**src/rtl/ppu_ram_link_pkg.sv**
```systemverilog
// Shared constants and types for the PPU-to-RAM serial link.
// Build option PPU_RAM_LINK_SYNC_EN adds an input register on data_pins.
package ppu_ram_link_pkg;

    localparam int RAM_PINS_DEF  = 4;
    localparam int ADDR_BITS_DEF = 16;
    localparam int DATA_BITS_DEF = 16;
    localparam int LATENCY_DEF   = 8;
    localparam logic [3:0] START_NIBBLE_DEF = 4'hA;

    typedef enum logic [1:0] {
        ST_IDLE = 2'd0,
        ST_HDR  = 2'd1,
        ST_ADDR = 2'd2
    } send_state_e;

    // Width of a nibble index that must reach max(n,m)-1; never narrower than one bit.
    function automatic int nib_cnt_w(input int n, input int m);
        int mx;
        mx = (n > m) ? n : m;
        return (mx > 1) ? $clog2(mx) : 1;
    endfunction

endpackage

```
**src/rtl/ppu_ram_link_if.sv**
```systemverilog
// Request/response and pin-bus bundle between the PPU fetch logic, the link and the RAM pins.
interface ppu_ram_link_if #(
    parameter int RAM_PINS  = 4,
    parameter int ADDR_BITS = 16,
    parameter int DATA_BITS = 16
);
    logic                 req_valid;
    logic                 req_ready;
    logic [ADDR_BITS-1:0] req_addr;
    logic [RAM_PINS-1:0]  addr_pins;
    logic [RAM_PINS-1:0]  data_pins;
    logic [DATA_BITS-1:0] rdata;
    logic                 rdata_valid;
    logic                 busy;

    modport master (
        output req_valid, req_addr, data_pins,
        input  req_ready, addr_pins, rdata, rdata_valid, busy
    );

    modport slave (
        input  req_valid, req_addr, data_pins,
        output req_ready, addr_pins, rdata, rdata_valid, busy
    );
endinterface

```
**src/rtl/ppu_ram_link_rx.sv**
```systemverilog
// Return path: latency pipeline from the frame-start strobe, nibble capture and word assembly.
// With PPU_RAM_LINK_SYNC_EN defined, data_pins is registered once and every sample point moves one cycle later.
module ppu_ram_link_rx
    import ppu_ram_link_pkg::*;
#(
    parameter int RAM_PINS  = RAM_PINS_DEF,
    parameter int ADDR_BITS = ADDR_BITS_DEF,
    parameter int DATA_BITS = DATA_BITS_DEF,
    parameter int LATENCY   = LATENCY_DEF
) (
    input  logic                 clk,
    input  logic                 rst_n,
    input  logic                 i_start,
    input  logic [RAM_PINS-1:0]  i_data_pins,
    output logic [DATA_BITS-1:0] o_rdata,
    output logic                 o_rdata_valid,
    output logic                 o_busy
);

    localparam int N  = ADDR_BITS / RAM_PINS;
    localparam int M  = DATA_BITS / RAM_PINS;
    localparam int CW = nib_cnt_w(N, M);
`ifdef PPU_RAM_LINK_SYNC_EN
    localparam int PEND_LEN = LATENCY + 1;
`else
    localparam int PEND_LEN = LATENCY;
`endif

    logic [PEND_LEN-1:0]  r_pend;
    logic                 r_cap_active;
    logic [CW-1:0]        r_cap_cnt;
    logic [DATA_BITS-1:0] r_asm;
    logic [DATA_BITS-1:0] r_rdata;
    logic                 r_rdata_valid;

    logic [RAM_PINS-1:0]  w_data;
    logic                 w_pend_out;
    logic                 w_sampling;
    logic [CW-1:0]        w_idx;
    logic                 w_last;
    logic [DATA_BITS-1:0] w_next_asm;

`ifdef PPU_RAM_LINK_SYNC_EN
    logic [RAM_PINS-1:0] r_data_sync;

    // Input register on the external data bus.
    always_ff @(posedge clk or negedge rst_n) begin
        if (!rst_n) begin
            r_data_sync <= {RAM_PINS{1'b0}};
        end else begin
            r_data_sync <= i_data_pins;
        end
    end

    assign w_data = r_data_sync;
`else
    assign w_data = i_data_pins;
`endif

    // The pipeline tail marks nibble 0; a capture then runs M consecutive cycles.
    assign w_pend_out = r_pend[PEND_LEN-1];
    assign w_sampling = w_pend_out || r_cap_active;
    assign w_idx      = w_pend_out ? {CW{1'b0}} : r_cap_cnt;
    assign w_last     = (w_idx == CW'(M - 1));
    // Nibbles enter at the top and shift down, so nibble j ends in slot j after M samples.
    assign w_next_asm = (r_asm >> RAM_PINS) | (DATA_BITS'(w_data) << (DATA_BITS - RAM_PINS));

    // Latency pipeline, capture counter and word assembly.
    always_ff @(posedge clk or negedge rst_n) begin
        if (!rst_n) begin
            r_pend        <= {PEND_LEN{1'b0}};
            r_cap_active  <= 1'b0;
            r_cap_cnt     <= {CW{1'b0}};
            r_asm         <= {DATA_BITS{1'b0}};
            r_rdata       <= {DATA_BITS{1'b0}};
            r_rdata_valid <= 1'b0;
        end else begin
            r_pend <= (r_pend << 1) | PEND_LEN'(i_start);
            if (w_sampling) begin
                r_asm <= w_next_asm;
                if (w_last) begin
                    r_cap_active  <= 1'b0;
                    r_cap_cnt     <= {CW{1'b0}};
                    r_rdata       <= w_next_asm;
                    r_rdata_valid <= 1'b1;
                end else begin
                    r_cap_active  <= 1'b1;
                    r_cap_cnt     <= w_idx + CW'(1);
                    r_rdata_valid <= 1'b0;
                end
            end else begin
                r_rdata_valid <= 1'b0;
            end
        end
    end

    assign o_rdata       = r_rdata;
    assign o_rdata_valid = r_rdata_valid;
    assign o_busy        = (|r_pend) || r_cap_active;

endmodule

```
**src/rtl/ppu_ram_link.sv**
```systemverilog
// Serial read link: frames each request as header + LSB-first address nibbles, then collects the reply.
// Build option PPU_RAM_LINK_SYNC_EN registers data_pins before capture (reply one cycle later).
module ppu_ram_link
    import ppu_ram_link_pkg::*;
#(
    parameter int RAM_PINS  = RAM_PINS_DEF,
    parameter int ADDR_BITS = ADDR_BITS_DEF,
    parameter int DATA_BITS = DATA_BITS_DEF,
    parameter int LATENCY   = LATENCY_DEF,
    parameter logic [RAM_PINS-1:0] START_NIBBLE = RAM_PINS'(START_NIBBLE_DEF)
) (
    input  logic             clk,
    input  logic             rst_n,
    ppu_ram_link_if.slave    bus
);

    localparam int N  = ADDR_BITS / RAM_PINS;
    localparam int M  = DATA_BITS / RAM_PINS;
    localparam int CW = nib_cnt_w(N, M);

    send_state_e          r_state;
    logic [CW-1:0]        r_nib_cnt;
    logic [ADDR_BITS-1:0] r_addr;
    logic [RAM_PINS-1:0]  r_addr_pins;

    logic w_last_nib;
    logic w_ready;
    logic w_accept;
    logic w_start;
    logic w_rx_busy;

    // Accepting on the last address nibble chains the next header with no idle cycle.
    assign w_last_nib = (r_state == ST_ADDR) && (r_nib_cnt == CW'(N - 1));
    assign w_ready    = (r_state == ST_IDLE) || w_last_nib;
    assign w_accept   = bus.req_valid && w_ready;
    assign w_start    = (r_state == ST_HDR);

    // Sender FSM; r_addr shifts right so its low nibble is always the next one to send.
    always_ff @(posedge clk or negedge rst_n) begin
        if (!rst_n) begin
            r_state     <= ST_IDLE;
            r_nib_cnt   <= {CW{1'b0}};
            r_addr      <= {ADDR_BITS{1'b0}};
            r_addr_pins <= {RAM_PINS{1'b0}};
        end else begin
            case (r_state)
                ST_IDLE: begin
                    r_nib_cnt <= {CW{1'b0}};
                    if (w_accept) begin
                        r_state     <= ST_HDR;
                        r_addr      <= bus.req_addr;
                        r_addr_pins <= START_NIBBLE;
                    end else begin
                        r_state     <= ST_IDLE;
                        r_addr_pins <= {RAM_PINS{1'b0}};
                    end
                end
                ST_HDR: begin
                    r_state     <= ST_ADDR;
                    r_nib_cnt   <= {CW{1'b0}};
                    r_addr_pins <= r_addr[RAM_PINS-1:0];
                    r_addr      <= r_addr >> RAM_PINS;
                end
                ST_ADDR: begin
                    if (w_last_nib) begin
                        r_nib_cnt <= {CW{1'b0}};
                        if (w_accept) begin
                            r_state     <= ST_HDR;
                            r_addr      <= bus.req_addr;
                            r_addr_pins <= START_NIBBLE;
                        end else begin
                            r_state     <= ST_IDLE;
                            r_addr_pins <= {RAM_PINS{1'b0}};
                        end
                    end else begin
                        r_nib_cnt   <= r_nib_cnt + CW'(1);
                        r_addr_pins <= r_addr[RAM_PINS-1:0];
                        r_addr      <= r_addr >> RAM_PINS;
                    end
                end
                default: begin
                    r_state     <= ST_IDLE;
                    r_nib_cnt   <= {CW{1'b0}};
                    r_addr_pins <= {RAM_PINS{1'b0}};
                end
            endcase
        end
    end

    ppu_ram_link_rx #(
        .RAM_PINS  (RAM_PINS),
        .ADDR_BITS (ADDR_BITS),
        .DATA_BITS (DATA_BITS),
        .LATENCY   (LATENCY)
    ) u_rx (
        .clk           (clk),
        .rst_n         (rst_n),
        .i_start       (w_start),
        .i_data_pins   (bus.data_pins),
        .o_rdata       (bus.rdata),
        .o_rdata_valid (bus.rdata_valid),
        .o_busy        (w_rx_busy)
    );

    assign bus.req_ready = w_ready;
    assign bus.addr_pins = r_addr_pins;
    assign bus.busy      = (r_state != ST_IDLE) || w_rx_busy;

endmodule
```
**src/flat_wrapper.sv**
```systemverilog
// flat-port wrapper written by rule: the top's interface ports become plain ports
module ppu_ram_link_flat import ppu_ram_link_pkg::*;
#(
    parameter int RAM_PINS  = RAM_PINS_DEF,
    parameter int ADDR_BITS = ADDR_BITS_DEF,
    parameter int DATA_BITS = DATA_BITS_DEF,
    parameter int LATENCY   = LATENCY_DEF,
    parameter logic [RAM_PINS-1:0] START_NIBBLE = RAM_PINS'(START_NIBBLE_DEF)
)
  (clk, rst_n, bus_req_valid, bus_req_addr, bus_data_pins, bus_req_ready, bus_addr_pins, bus_rdata, bus_rdata_valid, bus_busy);
  ppu_ram_link_if #(.RAM_PINS(RAM_PINS), .ADDR_BITS(ADDR_BITS), .DATA_BITS(DATA_BITS)) bus_i ();
  input  logic clk;
  input  logic rst_n;
  input wire logic [$bits(bus_i.req_valid)-1:0] bus_req_valid;
  input wire logic [$bits(bus_i.req_addr)-1:0] bus_req_addr;
  input wire logic [$bits(bus_i.data_pins)-1:0] bus_data_pins;
  output wire logic [$bits(bus_i.req_ready)-1:0] bus_req_ready;
  output wire logic [$bits(bus_i.addr_pins)-1:0] bus_addr_pins;
  output wire logic [$bits(bus_i.rdata)-1:0] bus_rdata;
  output wire logic [$bits(bus_i.rdata_valid)-1:0] bus_rdata_valid;
  output wire logic [$bits(bus_i.busy)-1:0] bus_busy;
  assign bus_i.req_valid = bus_req_valid;
  assign bus_i.req_addr = bus_req_addr;
  assign bus_i.data_pins = bus_data_pins;
  assign bus_req_ready = bus_i.req_ready;
  assign bus_addr_pins = bus_i.addr_pins;
  assign bus_rdata = bus_i.rdata;
  assign bus_rdata_valid = bus_i.rdata_valid;
  assign bus_busy = bus_i.busy;
  ppu_ram_link #(.RAM_PINS(RAM_PINS), .ADDR_BITS(ADDR_BITS), .DATA_BITS(DATA_BITS), .LATENCY(LATENCY), .START_NIBBLE(START_NIBBLE)) u_core (.clk(clk), .rst_n(rst_n), .bus(bus_i));
endmodule
```
**config.mk**
```make
export PLATFORM = asap7
export DESIGN_NAME = ppu_ram_link_flat
export DESIGN_NICKNAME = d
export VERILOG_FILES = /design/src/rtl/ppu_ram_link_pkg.sv /design/src/rtl/ppu_ram_link_if.sv /design/src/rtl/ppu_ram_link_rx.sv /design/src/rtl/ppu_ram_link.sv /design/src/flat_wrapper.sv
export SDC_FILE = /design/constraint.sdc
export NUM_CORES = 1
export LEC_CHECK = 0
export BUFFER_PORTS_ARGS = -buffer_cell BUFx2_ASAP7_75t_R
export CORE_UTILIZATION = 35
export CORNER = WC
export CTS_CLUSTER_DIAMETER = 25
export DETAILED_ROUTE_END_ITERATION = 6
export SLEW_MARGIN = 20
export SYNTH_ARGS = -nofsm -noshare
export SYNTH_HDL_FRONTEND = slang
export SYNTH_SLANG_ARGS = --single-unit
```
**constraint.sdc**
```tcl
# times in ps, capacitances in fF
create_clock -name clk -period 442 [get_ports clk]
set_input_delay 44.2 -clock clk [delete_from_list [all_inputs] [get_ports clk]]
set_output_delay 44.2 -clock clk [all_outputs]
set_load 1 [all_outputs]
```
**asap7_excerpts/config.mk**
```make
# From asap7/config.mk (excerpt)
# A value set with ?= is a default, which the design's own settings replace.
export DONT_USE_CELLS          = *x1p*_ASAP7* *xp*_ASAP7*
export DONT_USE_CELLS          += SDF* ICG*
export IO_PLACER_H             ?= M4
export IO_PLACER_V             ?= M5
export MIN_ROUTING_LAYER       ?= M2
export MIN_CLK_ROUTING_LAYER   ?= M4
export MAX_ROUTING_LAYER       ?= M7
```
**asap7_excerpts/tech.lef**
```lef
# From asap7/lef/asap7_tech_1x_201209.lef (excerpt)
LAYER M1
  TYPE ROUTING ;
  DIRECTION VERTICAL ;
  PITCH 0.036 ;
  WIDTH 0.018 ;
END M1
LAYER M2
  TYPE ROUTING ;
  DIRECTION HORIZONTAL ;
  WIDTH 0.018 ;
  PITCH 0.045 0.036 ;
END M2
LAYER M3
  TYPE ROUTING ;
  DIRECTION VERTICAL ;
  PITCH 0.036 ;
  WIDTH 0.018 ;
END M3
LAYER M4
  TYPE ROUTING ;
  DIRECTION HORIZONTAL ;
  PITCH 0.048 ;
  WIDTH 0.024 ;
END M4
LAYER M5
  TYPE ROUTING ;
  DIRECTION VERTICAL ;
  PITCH 0.048 ;
  WIDTH 0.024 ;
END M5
LAYER M6
  TYPE ROUTING ;
  DIRECTION HORIZONTAL ;
  PITCH 0.064 ;
  WIDTH 0.032 ;
END M6
LAYER M7
  TYPE ROUTING ;
  DIRECTION VERTICAL ;
  PITCH 0.064 ;
  WIDTH 0.032 ;
  TYPE ROUTING ;
  DIRECTION VERTICAL ;
END M7
# From asap7/lef/asap7sc7p5t_28_R_1x_220121a.lef (excerpt)
SITE asap7sc7p5t
  CLASS CORE ;
  SIZE 0.054 BY 0.270 ;
END asap7sc7p5t
```
**asap7_excerpts/setRC.tcl**
```tcl
# From asap7/setRC.tcl (excerpt)
# kohm/um and fF/um, for estimates until the routed wires are extracted.
set_layer_rc -layer M2 -resistance 4.62311E-02 -capacitance 1.84542E-01
set_layer_rc -layer M3 -resistance 3.63251E-02 -capacitance 1.53955E-01
set_layer_rc -layer M4 -resistance 2.03083E-02 -capacitance 1.89434E-01
set_layer_rc -layer M5 -resistance 1.93005E-02 -capacitance 1.71593E-01
set_layer_rc -layer M6 -resistance 1.18619E-02 -capacitance 1.76146E-01
set_layer_rc -layer M7 -resistance 1.25311E-02 -capacitance 1.47030E-01
set_wire_rc -signal -resistance 3.23151E-02 -capacitance 1.73323E-01
set_wire_rc -clock -resistance 5.13971E-02 -capacitance 1.44549E-01
```
**asap7_excerpts/cells.lib**
```liberty
/* An excerpt, not the whole library; the values are those that the flow read. It holds, for a
   selection of cell families, the type with the most instances after synthesis of the first run. It
   also covers part of the worst setup path after layout of the first run. Delay tables are given
   for some arcs of that path. The other tables are samples, cut to their first index points. Units
   and nominal conditions, the same in each file, are given once. Other cells, attributes and tables
   are omitted. */
/* asap7/lib/NLDM/asap7sc7p5t_AO_RVT_SS_nldm_211120.lib.gz */
library (asap7sc7p5t_AO_RVT_SS_nldm_211120) {
  delay_model : table_lookup;
  capacitive_load_unit (1,ff);
  leakage_power_unit : "1pW";
  time_unit : "1ps";
  voltage_unit : "1V";
  nom_temperature : 100;
  nom_voltage : 0.63;
  operating_conditions (PVT_0P63V_100C) {
    process : 1;
    temperature : 100;
    voltage : 0.63;
  }
  cell (AO221x1_ASAP7_75t_R) {
    area : 0.1458;
    leakage_power () {
      value : 1552.65;
    }
    pin (Y) {
      direction : output;
      function : "(A1 * A2) + (B1 * B2) + (C)";
    }
    pin (A1) {
      direction : input;
      capacitance : 0.437155;
    }
    pin (A2) {
      direction : input;
      capacitance : 0.404668;
    }
    pin (B1) {
      direction : input;
      capacitance : 0.483656;
    }
    pin (B2) {
      direction : input;
      capacitance : 0.451061;
    }
    pin (C) {
      direction : input;
      capacitance : 0.447895;
    }
  }
}
/* asap7/lib/NLDM/asap7sc7p5t_INVBUF_RVT_SS_nldm_220122.lib.gz */
library (asap7sc7p5t_INVBUF_RVT_SS_nldm_211120) {
  lu_table_template (delay_template_7x7_x1) {
    variable_1 : input_net_transition;
    variable_2 : total_output_net_capacitance;
  }
  power_lut_template (power_template_7x7_x1) {
    variable_1 : input_transition_time;
    variable_2 : total_output_net_capacitance;
  }
  cell (BUFx6f_ASAP7_75t_R) {
    area : 0.1458;
    pin (Y) {
      direction : output;
      function : "A";
      timing () {
        related_pin : "A";
        timing_sense : positive_unate;
        timing_type : combinational;
        cell_rise (delay_template_7x7_x1) {
          index_1 ("5, 10, 20, 40, 80, 160, 320");
          index_2 ("2.88, 5.76, 11.52, 23.04, 46.08, 92.16, 184.32");
          values ( \
            "20.5335, 24.3213, 31.0418, 43.7513, 68.6791, 118.332, 217.476", \
            "22.4354, 26.2877, 32.9521, 45.683, 70.6435, 120.283, 219.439", \
            "26.0903, 29.8465, 36.5101, 49.2132, 74.2049, 123.891, 223.056", \
            "32.6793, 36.4116, 43.1712, 55.8653, 80.8319, 130.511, 229.672", \
            "41.9632, 45.89, 52.7456, 65.4894, 90.5078, 140.126, 239.295", \
            "55.0518, 59.2984, 66.3618, 79.146, 104.113, 153.693, 252.871", \
            "72.2747, 77.3622, 84.9622, 97.9026, 122.668, 172.183, 271.924" \
          );
        }
      }
    }
    pin (A) {
      direction : input;
      capacitance : 1.11924;
    }
  }
  cell (INVx1_ASAP7_75t_R) {
    area : 0.04374;
    leakage_power () {
      value : 707.158;
    }
    pin (Y) {
      direction : output;
      function : "!A";
      timing () {
        related_pin : "A";
        timing_sense : negative_unate;
        timing_type : combinational;
        cell_fall (delay_template_7x7_x1) {
          index_1 ("5, 10, 20, 40, 80, 160, 320");
          index_2 ("0.72, 1.44, 2.88, 5.76, 11.52, 23.04, 46.08");
          values ( \
            "8.10077, 11.6397, 18.61, 32.5206, 60.4052, 116.053, 227.272", \
            "10.0385, 13.475, 20.5114, 34.4091, 62.2385, 117.783, 229.035", \
            "13.3213, 17.2632, 24.2587, 38.2193, 66.037, 121.527, 232.688", \
            "17.9629, 23.5335, 31.9242, 45.8725, 73.6283, 129.002, 240.03", \
            "24.2246, 32.2549, 44.0278, 61.344, 89.3587, 144.255, 254.776", \
            "32.7812, 43.8698, 60.0924, 84.6722, 119.795, 176.055, 286.655", \
            "43.8774, 59.4999, 82.2933, 116.631, 166.354, 236.966, 349.355" \
          );
        }
      }
      internal_power () {
        related_pin : "A";
        rise_power (power_template_7x7_x1) {
          index_1 ("5, 10");
          index_2 ("0.72, 1.44");
          values ( \
            "0.0958784, 0.0973585", \
            "0.0931376, 0.0952473" \
          );
        }
      }
    }
    pin (A) {
      direction : input;
      capacitance : 0.578766;
    }
  }
}
/* asap7/lib/NLDM/asap7sc7p5t_OA_RVT_SS_nldm_211120.lib.gz */
library (asap7sc7p5t_OA_RVT_SS_nldm_211120) {
  cell (OA21x2_ASAP7_75t_R) {
    area : 0.10206;
    leakage_power () {
      value : 2495.68;
    }
    pin (Y) {
      direction : output;
      function : "(A1 * B) + (A2 * B)";
    }
    pin (A1) {
      direction : input;
      capacitance : 0.513005;
    }
    pin (A2) {
      direction : input;
      capacitance : 0.542924;
    }
    pin (B) {
      direction : input;
      capacitance : 0.531608;
    }
  }
}
/* asap7/lib/NLDM/asap7sc7p5t_SEQ_RVT_SS_nldm_220123.lib */
library (asap7sc7p5t_SEQ_RVT_SS_nldm_220123) {
  lu_table_template (delay_template_7x7) {
    variable_1 : input_net_transition;
    variable_2 : total_output_net_capacitance;
  }
  power_lut_template (passive_power_template_7x1) {
    variable_1 : input_transition_time;
  }
  cell (DFFASRHQNx1_ASAP7_75t_R) {
    area : 0.37908;
    leakage_power () {
      value : 4004.39;
    }
    pin (QN) {
      direction : output;
      function : "IQN";
      timing () {
        related_pin : "CLK";
        timing_sense : non_unate;
        timing_type : rising_edge;
        cell_rise (delay_template_7x7) {
          index_1 ("5, 10, 20, 40, 80, 160, 320");
          index_2 ("0.72, 1.44, 2.88, 5.76, 11.52, 23.04, 46.08");
          values ( \
            "75.4111, 83.5419, 97.0244, 119.339, 158.132, 232.379, 380.235", \
            "77.2531, 85.3986, 98.8772, 121.191, 159.987, 234.236, 382.081", \
            "80.9714, 89.1247, 102.605, 124.919, 163.711, 237.961, 385.814", \
            "87.9139, 96.0466, 109.524, 131.846, 170.7, 245.036, 392.446", \
            "98.813, 106.946, 120.426, 142.748, 181.592, 255.913, 403.476", \
            "114.235, 122.371, 135.837, 158.144, 196.988, 271.286, 418.959", \
            "135.732, 143.872, 157.338, 179.663, 218.5, 292.651, 440.443" \
          );
        }
      }
    }
    pin (CLK) {
      direction : input;
      capacitance : 0.433982;
      internal_power () {
        when : "(!D * !RESETN * !SETN * !QN)";
        rise_power (passive_power_template_7x1) {
          index_1 ("5, 10");
          values ( \
            "0.212268, 0.210696" \
          );
        }
      }
    }
    pin (D) {
      direction : input;
      capacitance : 0.527811;
    }
    pin (RESETN) {
      direction : input;
      capacitance : 0.704025;
    }
    pin (SETN) {
      direction : input;
      capacitance : 1.02641;
    }
    ff (IQN,IQNN) {
      clear : "!SETN";
      clocked_on : "CLK";
      next_state : "!D";
      preset : "!RESETN";
    }
  }
}
/* asap7/lib/NLDM/asap7sc7p5t_SIMPLE_RVT_SS_nldm_211120.lib.gz */
library (asap7sc7p5t_SIMPLE_RVT_SS_nldm_211120) {
  cell (NAND2x1_ASAP7_75t_R) {
    area : 0.08748;
    leakage_power () {
      value : 1019.9;
    }
    pin (Y) {
      direction : output;
      function : "(!A) + (!B)";
    }
    pin (A) {
      direction : input;
      capacitance : 0.924899;
    }
    pin (B) {
      direction : input;
      capacitance : 0.924444;
    }
  }
}
```
# Cells and area after synthesis of the first run, for the excerpt's cell types

Instances and area:

| cell                          | count | area (um^2) |
|---|---|---|
| DFFASRHQNx1                   | 64    | 24.261 |
| INVx1                         | 48    | 2.100 |
| OA21x2                        | 14    | 1.429 |
| NAND2x1                       | 14    | 1.225 |
| AO221x1                       | 12    | 1.750 |
| BUFx6f                        | 6     | 0.875 |
| types not in the excerpt (24) | 88    | 8.777 |
| all cells                     | 246   | 40.416 |

# Slew, load and delay along the final worst setup path of the first run

With extracted wires. A load is pins plus wire; the timer also models wire resistance, so a delay can differ from the table's value at that load.

Path type: register to output
Clock arrival at the launching flip-flop: 88.5 ps

Arc by arc:

| cell        | timing arc | edge in and out | wire delay to the input (ps) | slew at the input (ps) | load capacitance (fF) | arc delay (ps) |
|---|---|---|---|---|---|---|
| DFFASRHQNx1 | CLK to QN  | rise to rise    | 0.0                          | 31.1                   | 1.76                  | 96.0 |
| BUFx6f      | A to Y     | rise to rise    | 0.1                          | 46.5                   | 11.02                 | 43.5 |
| AND4x1      | A to Y     | rise to rise    | 0.4                          | 34.3                   | 0.58                  | 45.5 |
| AND5x1      | E to Y     | rise to rise    | 0.0                          | 20.7                   | 0.73                  | 62.0 |
| INVx1       | A to Y     | rise to fall    | 0.1                          | 26.7                   | 0.52                  | 13.6 |
| BUFx2       | A to Y     | fall to fall    | 0.0                          | 12.5                   | 1.20                  | 29.4 |

Data arrival time: 379.3 ps
Required time: 397.8 ps
Setup slack: 18.5 ps

==> results of run 1 <==
-- power breakdown --
part           total [W]  internal (W)  switching (W)
clock network   0.000105     0.0000577      0.0000478
logic           0.000240      0.000124       0.000116
registers       0.000250      0.000216      0.0000344
-- per-layer routing --
| layer | GRT usage | share of wire | up-vias |
|---|---|---|---|
| M7 | 0 | 0 | - |
| M6 | 0 | 0 | 0 |
| M5 | 0.0133 | 0.022 | 0 |
| M4 | 0.0304 | 0.080 | 28 |
| M3 | 0.114 | 0.52 | 97 |
| M2 | 0.111 | 0.38 | 1407 |
| M1 | - | - | 981 |
-- stage by stage --
stage | hold slack [ps] | util | total power, W
floorplan | 16.0 | - | 0.000447
global placement | 72.9 | 0.422 | 0.000479
detailed placement | 74.4 | 0.422 | 0.000483
CTS | 2.28 | 0.448 | 0.000592
global route | 1.76 | 0.454 | 0.000622
finish | 0.510 | 0.454 | 0.000596
-- area by class of cell --
class,instances,area share
flip-flops and latches,64,0.475
multi-input cells,115,0.236
inverters,50,0.0434
clock inverters,3,0.00485
well taps,78,0.0445
repair buffers,72,0.109
clock buffers,13,0.0328
tie cells,64,0.0548
-- state kept, by name (all words and copies together) (netlist names) --
name and flops:
u_core.r_nib_cnt 2, u_core.u_rx.r_cap_cnt 2, u_core.u_rx.r_cap_active 1, u_core.r_state 2
u_core.u_rx.o_rdata 16, u_core.u_rx.o_rdata_valid 1, u_core.r_addr 16, u_core.bus.addr_pins 4
u_core.u_rx.r_pend 8, u_core.u_rx.r_asm 12
-- worst max-delay path: cells and delay by family (launching register included) --
kind,cells,cell delay (ps)
DFF,1,96
and+or+nand+nor,2,107
buffers and inverters,3,87
-- cell usage in the layout (no fill, tap or decap), types with 2 or more instances in the layout --
cell,synthesis,layout
BUFx2,8,67
DFFASRHQNx1,64,64
TIEHIx1,1,64
INVx1,48,48
OA21x2,14,14
NAND2x1,14,14
AND2x2,12,12
AO221x1,12,12
AND3x1,11,11
NOR2x1,9,9
AO21x1,9,9
BUFx4,0,9
AOI21x1,8,8
AND2x4,5,5
AO32x1,4,4
BUFx6f,6,4
INVx2,2,2
OR2x2,2,2
AO21x2,2,2
AND4x1,2,2
OR3x1,2,2
OAI21x1,2,2
BUFx10,0,2
BUFx8,0,2
INVx4,0,2
-- path summary, 6_finish.rpt --
check,endpoint,slack (ps),cells after the start
min in group clk,u_core.r_addr[3]$_DFFE_PN0P_,9,4
min reg2reg,u_core.u_rx.r_pend[7]$_DFF_PN0_,72,1
min,u_core.u_rx.o_rdata[1]$_DFFE_PN0P_,0.5,2
max,bus_busy,18,5
max reg2reg,u_core.r_addr[14]$_DFFE_PN0P_,49,5
max in group asynchronous,u_core.u_rx.r_asm[14]$_DFFE_PN0P_,304,3
-- what timing repair did --
action / 4_1_cts / 5_1_grt
endpoints found under the hold margin: 45 / 0
setup buffers: 0 / 8
hold buffers: 13 / 0
pin swaps: 0 / 0
endpoints found under the setup margin: 1 / 1
gates resized for setup: 4 / 3
-- kinds of logic after synthesis --
family / count (synthesis) / share of synthesized area
buffers and inverters: 66 / 0.100
and+or+nand+nor: 59 / 0.137
DFF: 64 / 0.600
AOI/OAI and AO/OA: 54 / 0.154
xor gates and xnor gates: 2 / 0.00794
other: 1 / 0.00108
==> results.ini, run 1 <==
[drt]
m2Wirelength_um = 259
wl_per_cell_um = 1.50
drt_iter0_drc = 34
drt_wl_total_um = 687
route.m4.wl_um = 55
drc = 0
ant_nets = 0
first_pass_iters = 3
viasPerCell = 5.47
dr_wl_m3_um = 356
vias = 2513

[yosys]
synth_top_cell_by_area = DFFASRHQNx1
synth_ff_type = DFFASRHQNx1
async_flop_share = 1.00
ys_top_cells_by_count = 64 x DFFASRHQNx1, 48 x INVx1, 14 x NAND2x1, 14 x OA21x2
syn_avg_cell_area_um2 = 0.164
synth.distinct_cells = 30
yosysMostFrequentCell = DFFASRHQNx1
synthTopCellsByArea = DFFASRHQNx1 60%, INVx1 5.2%, AO221x1 4.3%, OA21x2 3.5%, NAND2x1 3.0%
netlist.area_leader.share = 0.600
synth.yosys.seq_area_share = 0.600
syn_area_um2 = 40.4
syn_inst = 246
ys_warn_count = 1
synth-seq-cells = 64

[critical_path]
crit_required_ps = 398
crit_start = u_core.u_rx.r_pend[7]$_DFF_PN0_
critPathArrivalTime_ps = 379
endpoint_kind = output port
cp_slowest_cell = DFFASRHQNx1
worstPathCellList = BUFx6f, AND4x1, AND5x1, INVx1, BUFx2
critPathLaunchType = flop
path_class = reg -> out
worstReg2RegStart = u_core.r_state[0]$_DFFE_PN0P_
max_stage_delay_ps = 96
path_max_fanout = 13

[cells_and_area]
nets = 399
regArea_um2 = 24.3
fillerInstances = 606
drive_gt1_frac = 0.339
area_delta_synth_final_pct = 26.4
multiInputGateArea_um2 = 12.1
antenna_cells = 0
stdcell_count = 459
final_area_um2 = 51.1

[power]
ir_drop_mv = 4.35
p_leak_nw = 440
powerDensity_mw_per_mm2 = 11700

[timing]
fin_skew_ps = 6.79
setup_slack_ps = 18.5
worstMarginPinSlew_ps = 179
hold_violations = 0
min_period_over_period = 0.958
fin_crit_ps = 424
max_slew_margin = 0.441
tns_ps = 0
slew_viol_final = 0
fmax_ghz = 2.36
finalSetupViolations = 0

[floorplanning]
die_h_um = 12.7
num_io_pins = 46
dieArea_um2 = 162
fp.coreArea_um2 = 113
initial_core_util = 0.359
die_x_um = 12.7
fp-row-count = 39

[hold_path]
min_path_type = in -> async

[placed_design]
placed_cell_area_um2 = 47.5
place.gp.congestion = 0.534
dp.cells = 422
dp_hpwl_um = 481
port_buffers = 45
post-place-ws_ps = 71.3

[global_routing]
grt_pass1_vias = 2368
grt_pass1_wl_mm = 1.14
overflow = 0
grt_max_degree = 39
grt_usage = 0.0547

[cts]
clock_latency_ps = 91
root_buffer = BUFx4
cts_buffers = 9
clockBufferDepth = 2
path_clk_slew_ps = 31
h-tree-depth = 3
cts_tree = built
cts_num_sinks = 64

[flow_run]
maxCapViolCount = 0

[run_status]
outcome = finished clean

Note: power is estimated with default switching activity, not from simulation.
==> inputs of run 2 (changes only) <==
--- a/config.mk
+++ b/config.mk
@@ -5,7 +5,7 @@
 export SDC_FILE = /design/constraint.sdc
 export NUM_CORES = 1
 export LEC_CHECK = 0
-export BUFFER_PORTS_ARGS = -buffer_cell BUFx2_ASAP7_75t_R
+export BUFFER_PORTS_ARGS = -buffer_cell BUFx3_ASAP7_75t_R
 export CORE_UTILIZATION = 35
 export CORNER = WC
 export CTS_CLUSTER_DIAMETER = 25
==> constraint.sdc (replaced) <==
# times in ps, capacitances in fF
create_clock -name clk -period 442 [get_ports clk]
set_input_delay 44.2 -clock clk [delete_from_list [all_inputs] [get_ports clk]]
set_output_delay 44.2 -clock clk [all_outputs]
set_load 10 [all_outputs]
==> results.ini, run 2 (synthesis results as in run 1) <==
[critical_path]
reg2reg_depth = 5  ; unchanged
endpoint_kind = output port  ; unchanged
crit_required_ps = 398  ; about the same
critPathLaunchType = flop  ; unchanged
rr_endpoint = u_core.u_rx.o_rdata[6]$_DFFE_PN0P_  ; was u_core.r_addr[14]$_DFFE_PN0P_
path_max_fanout = 2  ; was 13
critPathArrivalTime_ps = 378  ; was 379 ps
worstReg2RegStart = u_core.u_rx.r_cap_active$_DFFE_PN0P_  ; was u_core.r_state[0]$_DFFE_PN0P_
reg2reg_slack_ps = 57  ; was 49 ps
path_class = reg -> out  ; unchanged

[global_routing]
grt_pass1_vias = 2367  ; was 2368
grt_usage = 0.0518  ; was 0.0547
grt_pass1_wl_mm = 1.08  ; was 1.14 mm
grt_max_degree = 42  ; was 39
overflow = 0  ; unchanged

[floorplanning]
initial_core_util = 0.359  ; unchanged
num_io_pins = 46  ; unchanged
die_x_um = 12.7  ; unchanged
dieArea_um2 = 162  ; unchanged
fp.coreArea_um2 = 113  ; unchanged
fp-row-count = 39  ; unchanged
die_h_um = 12.7  ; unchanged

[cts]
cts_tree = built  ; unchanged
h-tree-depth = 3  ; unchanged
clock_latency_ps = 90  ; was 91 ps
cts_num_sinks = 64  ; unchanged
root_buffer = BUFx4  ; unchanged
path_clk_slew_ps = 32  ; was 31 ps
cts_buffers = 9  ; unchanged
clockBufferDepth = 2  ; unchanged

[timing]
fmax_ghz = 2.37  ; was 2.36 GHz
fin_skew_ps = 6.61  ; was 6.79 ps
hold_slack_ps = 7.93  ; was 0.510 ps
min_period_over_period = 0.955  ; was 0.958
max_slew_margin = 0.519  ; was 0.441
hold_violations = 0  ; unchanged
slew_viol_final = 0  ; unchanged
worstMarginPinSlew_ps = 154  ; was 179 ps
rsz0062_at_grt = no
tns_ps = 0  ; unchanged
fin_crit_ps = 422  ; was 424 ps
setup_slack_ps = 20.0  ; was 18.5 ps
finalSetupViolations = 0  ; unchanged

[cells_and_area]
nets = 396  ; was 399
mostFrequentLayoutCells = 64 x DFFASRHQNx1, 64 x TIEHIx1, 48 x INVx1  ; was 67 x BUFx2, 64 x DFFASRHQNx1, 64 x TIEHIx1
area_delta_synth_final_pct = 26.8  ; was 26.4%
regArea_um2 = 24.3  ; unchanged
stdcell_count = 455  ; was 459
antenna_cells = 0  ; unchanged
fillerInstances = 592  ; was 606
multiInputGateArea_um2 = 12.1  ; unchanged
drive_gt1_frac = 0.332  ; was 0.339

[placed_design]
port_buffers = 45  ; unchanged
dp_hpwl_um = 476  ; was 481 um
place.gp.congestion = 0.532  ; was 0.534
dp.cells = 422  ; unchanged
post-place-ws_ps = 68.5  ; was 71.3 ps

[hold_path]
hold-path-endpoint = u_core.r_addr[3]$_DFFE_PN0P_
hp-start = bus_req_addr[3]
min_path_type = in -> reg  ; was in -> async
whs_path_depth = 4

[drt]
first_pass_iters = 4  ; was 3
drt_wl_total_um = 665  ; was 687 um
viasPerCell = 5.43  ; was 5.47
drt_iter0_drc = 65  ; was 34
wl_per_cell_um = 1.46  ; was 1.50 um
vias = 2472  ; was 2513
drc = 0  ; unchanged
ant_nets = 0  ; unchanged

[run_status]
outcome = finished clean  ; unchanged

[power]
p_leak_nw = 454  ; was 440 nW
powerDensity_mw_per_mm2 = 13200  ; was 11700 mW/mm2
ir_drop_mv = 5.37  ; was 4.35 mV

[flow_run]
maxCapViolCount = 0  ; unchanged

-- run 2: how the worst max path moves through the flow --
stage	startpoint	end	slack, ps	cells past startpoint
after floorplan	u_core.r_nib_cnt[0]$_DFF_PN0_	u_core.r_addr[10]$_DFFE_PN0P_	88	6
after global placement	u_core.u_rx.r_cap_active$_DFFE_PN0P_	bus_busy	69	5
after detailed placement	u_core.r_state[0]$_DFFE_PN0P_	u_core.r_addr[3]$_DFFE_PN0P_	69	3
after CTS	u_core.u_rx.r_cap_active$_DFFE_PN0P_	bus_busy	16	5
after global routing	u_core.u_rx.r_cap_active$_DFFE_PN0P_	bus_busy	4	5
final	u_core.u_rx.r_cap_active$_DFFE_PN0P_	bus_busy	20	5
-- run 2: worst max-delay path, stage by stage (launching register included) --
cell and delay [ps]:
DFFASRHQNx1 94, BUFx6f 32, AND4x1 42, AND5x1 62, INVx1 14, BUFx3 44
-- run 2: where the power goes --
part	internal [W]	switching, W	total, W
registers	0.000216	0.0000335	0.000249
clock network	0.0000482	0.0000447	0.0000929
logic	0.000133	0.000199	0.000332
-- run 2: repair_timing --
action | CTS | global route
gates resized for setup | 6 | 0
endpoints found under the setup margin | 1 | 0
hold buffers | 14 | 0
endpoints found under the hold margin | 31 | 0
setup buffers | 4 | 0
-- run 2: stage by stage --
stage / cell area (um2) / utilization / total power, W
2_1_floorplan: 43.2 / - / 0.000530
3_3_place_gp: 48.2 / 0.428 / 0.000575
3_5_place_dp: 48.2 / 0.428 / 0.000578
4_1_cts: 51.2 / 0.455 / 0.000680
5_1_grt: 51.2 / 0.455 / 0.000699
6_report: 51.2 / 0.455 / 0.000674
-- run 2: per-layer routing --
layer / up-vias / GRT usage / routed length, um
M1: 974 / - / -
M2: 1355 / 0.103 / 247
M3: 116 / 0.107 / 338
M4: 27 / 0.0308 / 59
M5: 0 / 0.0133 / 19
M6: 0 / 0 / 0
M7: - / 0 / 0
-- run 2: final cells by class --
cell class	instances	area share
flip-flops and latches	64	0.473
multi-input cells	115	0.235
repair buffers	69	0.117
tie cells	64	0.0546
well taps	78	0.0444
inverters	50	0.0432
clock buffers	13	0.0287
clock inverters	2	0.00284
==> inputs of run 3 (changes only) <==
--- a/config.mk
+++ b/config.mk
@@ -10,6 +10,7 @@
 export CORNER = WC
 export CTS_CLUSTER_DIAMETER = 25
 export DETAILED_ROUTE_END_ITERATION = 6
+export SETUP_SLACK_MARGIN = 40.0
 export SLEW_MARGIN = 20
 export SYNTH_ARGS = -nofsm -noshare
 export SYNTH_HDL_FRONTEND = slang
==> results.ini, run 3 (synthesis results as in run 1) <==
[timing]
fmax_ghz = 2.42  ; was 2.37 GHz
fin_crit_ps = 413  ; was 422 ps
slew_viol_final = 0  ; unchanged
max_slew_margin = 0.528  ; was 0.519
finalSetupViolations = 0  ; unchanged
worstMarginPinSlew_ps = 151  ; was 154 ps
min_period_over_period = 0.935  ; was 0.955
hold_violations = 0  ; unchanged
fin_skew_ps = 6.43  ; was 6.61 ps
rsz0062_at_grt = yes  ; was no
hold_slack_ps = 8.10  ; was 7.93 ps
tns_ps = 0  ; unchanged

[drt]
first_pass_iters = 4  ; unchanged
m2Wirelength_um = 243  ; was 247 um
drc = 0  ; unchanged
drt_wl_total_um = 665  ; unchanged
drt_iter0_drc = 57  ; was 65
dr_wl_m3_um = 340  ; was 338 um
wl_per_cell_um = 1.46  ; about the same
viasPerCell = 5.46  ; was 5.43
vias = 2490  ; was 2472
ant_nets = 0  ; unchanged
route.m4.wl_um = 62  ; was 59 um

[global_routing]
grt_pass1_wl_mm = 1.08  ; unchanged
grt_pass1_vias = 2369  ; was 2367
grt_usage = 0.0518  ; unchanged
overflow = 0  ; unchanged
grt_max_degree = 42  ; unchanged

[critical_path]
critPathArrivalTime_ps = 369  ; was 378 ps
reg2reg_depth = 5  ; unchanged
endpoint_kind = output port  ; unchanged
critPathLaunchType = flop  ; unchanged
max_stage_delay_ps = 95  ; was 94 ps
crit_required_ps = 398  ; about the same
worstPathCellList = BUFx6f, AND4x1, AND5x1, INVx1, BUFx6f  ; was BUFx6f, AND4x1, AND5x1, INVx1, BUFx3
cp_slowest_cell = DFFASRHQNx1  ; unchanged
cpMostUsedCell = BUFx6f
path_class = reg -> out  ; unchanged
path_max_fanout = 2  ; unchanged

[flow_run]
maxCapViolCount = 0  ; unchanged

[cells_and_area]
fillerInstances = 591  ; was 592
mostFrequentLayoutCells = 64 x DFFASRHQNx1, 64 x TIEHIx1, 48 x INVx1  ; unchanged
nets = 397  ; was 396
drive_gt1_frac = 0.333  ; was 0.332
area_delta_synth_final_pct = 27.2  ; was 26.8%
antenna_cells = 0  ; unchanged

[power]
ir_drop_mv = 5.38  ; was 5.37 mV
p_leak_nw = 458  ; was 454 nW
powerDensity_mw_per_mm2 = 13200  ; about the same

[cts]
h-tree-depth = 3  ; unchanged
root_buffer = BUFx4  ; unchanged
cts_buffers = 9  ; unchanged
path_clk_slew_ps = 31  ; was 32 ps
cts_num_sinks = 64  ; unchanged
clock_latency_ps = 90  ; about the same
cts_tree = built  ; unchanged
clockBufferDepth = 2  ; unchanged

[floorplanning]
fp-row-count = 39  ; unchanged
fp.coreArea_um2 = 113  ; unchanged
num_io_pins = 46  ; unchanged
initial_core_util = 0.359  ; unchanged
die_x_um = 12.7  ; unchanged
die_h_um = 12.7  ; unchanged
dieArea_um2 = 162  ; unchanged

[placed_design]
place.gp.congestion = 0.532  ; unchanged
port_buffers = 45  ; unchanged
dp_hpwl_um = 476  ; unchanged

[hold_path]
min_path_type = in -> reg  ; unchanged
whs_path_depth = 4  ; unchanged

[run_status]
outcome = finished clean  ; unchanged

-- run 3: cell count changes in the layout (fill, tap and decap cells not counted) --
cell / change
BUFx2: +1
BUFx3: -2
BUFx4f: +1
BUFx6f: +1
-- run 3: final timing paths --
check / start / end / slack [ps]
min reg2reg: u_core.u_rx.r_pend[2]$_DFF_PN0_ / u_core.u_rx.r_pend[3]$_DFF_PN0_ / 72
min: bus_req_addr[3] / u_core.r_addr[3]$_DFFE_PN0P_ / 8
min in group asynchronous: rst_n / u_core.u_rx.r_asm[5]$_DFFE_PN0P_ / 11
max reg2reg: u_core.u_rx.r_cap_active$_DFFE_PN0P_ / u_core.u_rx.o_rdata[6]$_DFFE_PN0P_ / 57
max: u_core.u_rx.r_pend[7]$_DFF_PN0_ / bus_busy / 29
max in group asynchronous: rst_n / u_core.u_rx.r_asm[8]$_DFFE_PN0P_ / 377
-- run 3: routing by layer --
metal	part of all wire	global-route usage	vias to the layer above
M1	-	-	976
M2	0.37	0.103	1370
M3	0.51	0.107	117
M4	0.093	0.0308	27
M5	0.029	0.0133	0
M6	0	0	0
M7	0	0	-
-- run 3: timing repair --
item	in CTS	in global routing
cloned	0	0
setup endpoints to repair	1	2
gates resized for setup	8	1
setup buffers	4	1
pin swaps	1	1
endpoints found under the hold margin	31	0
hold buffers	14	0
-- run 3: worst max-delay path: cells and delay by family (launching register included) --
kind,cells,cell delay (ps)
AND/OR/NAND/NOR,2,100
buffers and inverters,3,85
flip-flops,1,95
-- run 3: final cells by class --
type | count | area, um2 | share of cell area
repair buffers | 70 | 6.18 | 0.120
tie cells | 64 | 2.80 | 0.0545
inverters | 50 | 2.22 | 0.0431
flip-flops and latches | 64 | 24.3 | 0.472
clock buffers | 13 | 1.47 | 0.0286
clock inverters | 2 | 0.146 | 0.00284
well taps | 78 | 2.27 | 0.0442
multi-input cells | 115 | 12.1 | 0.235
-- run 3: where the power goes --
group | internal [W] | switching, W | total [W]
Sequential | 0.000216 | 0.0000333 | 0.000249
Combinational | 0.000135 | 0.000199 | 0.000335
Clock | 0.0000482 | 0.0000445 | 0.0000928
Total | 0.000399 | 0.000277 | 0.000677
-- run 3: metrics by stage --
step	power, W	utilization	cell area, um2	setup slack (ps)	cells
after global routing	0.000702	0.457	51.4	15.3	456
after CTS	0.000681	0.456	51.3	25.6	455
after detailed placement	0.000578	0.428	48.2	68.5	422
final	0.000677	0.457	51.4	28.9	456
after global placement	0.000575	0.428	48.2	68.8	422
after floorplan	0.000530	-	43.2	88.2	309
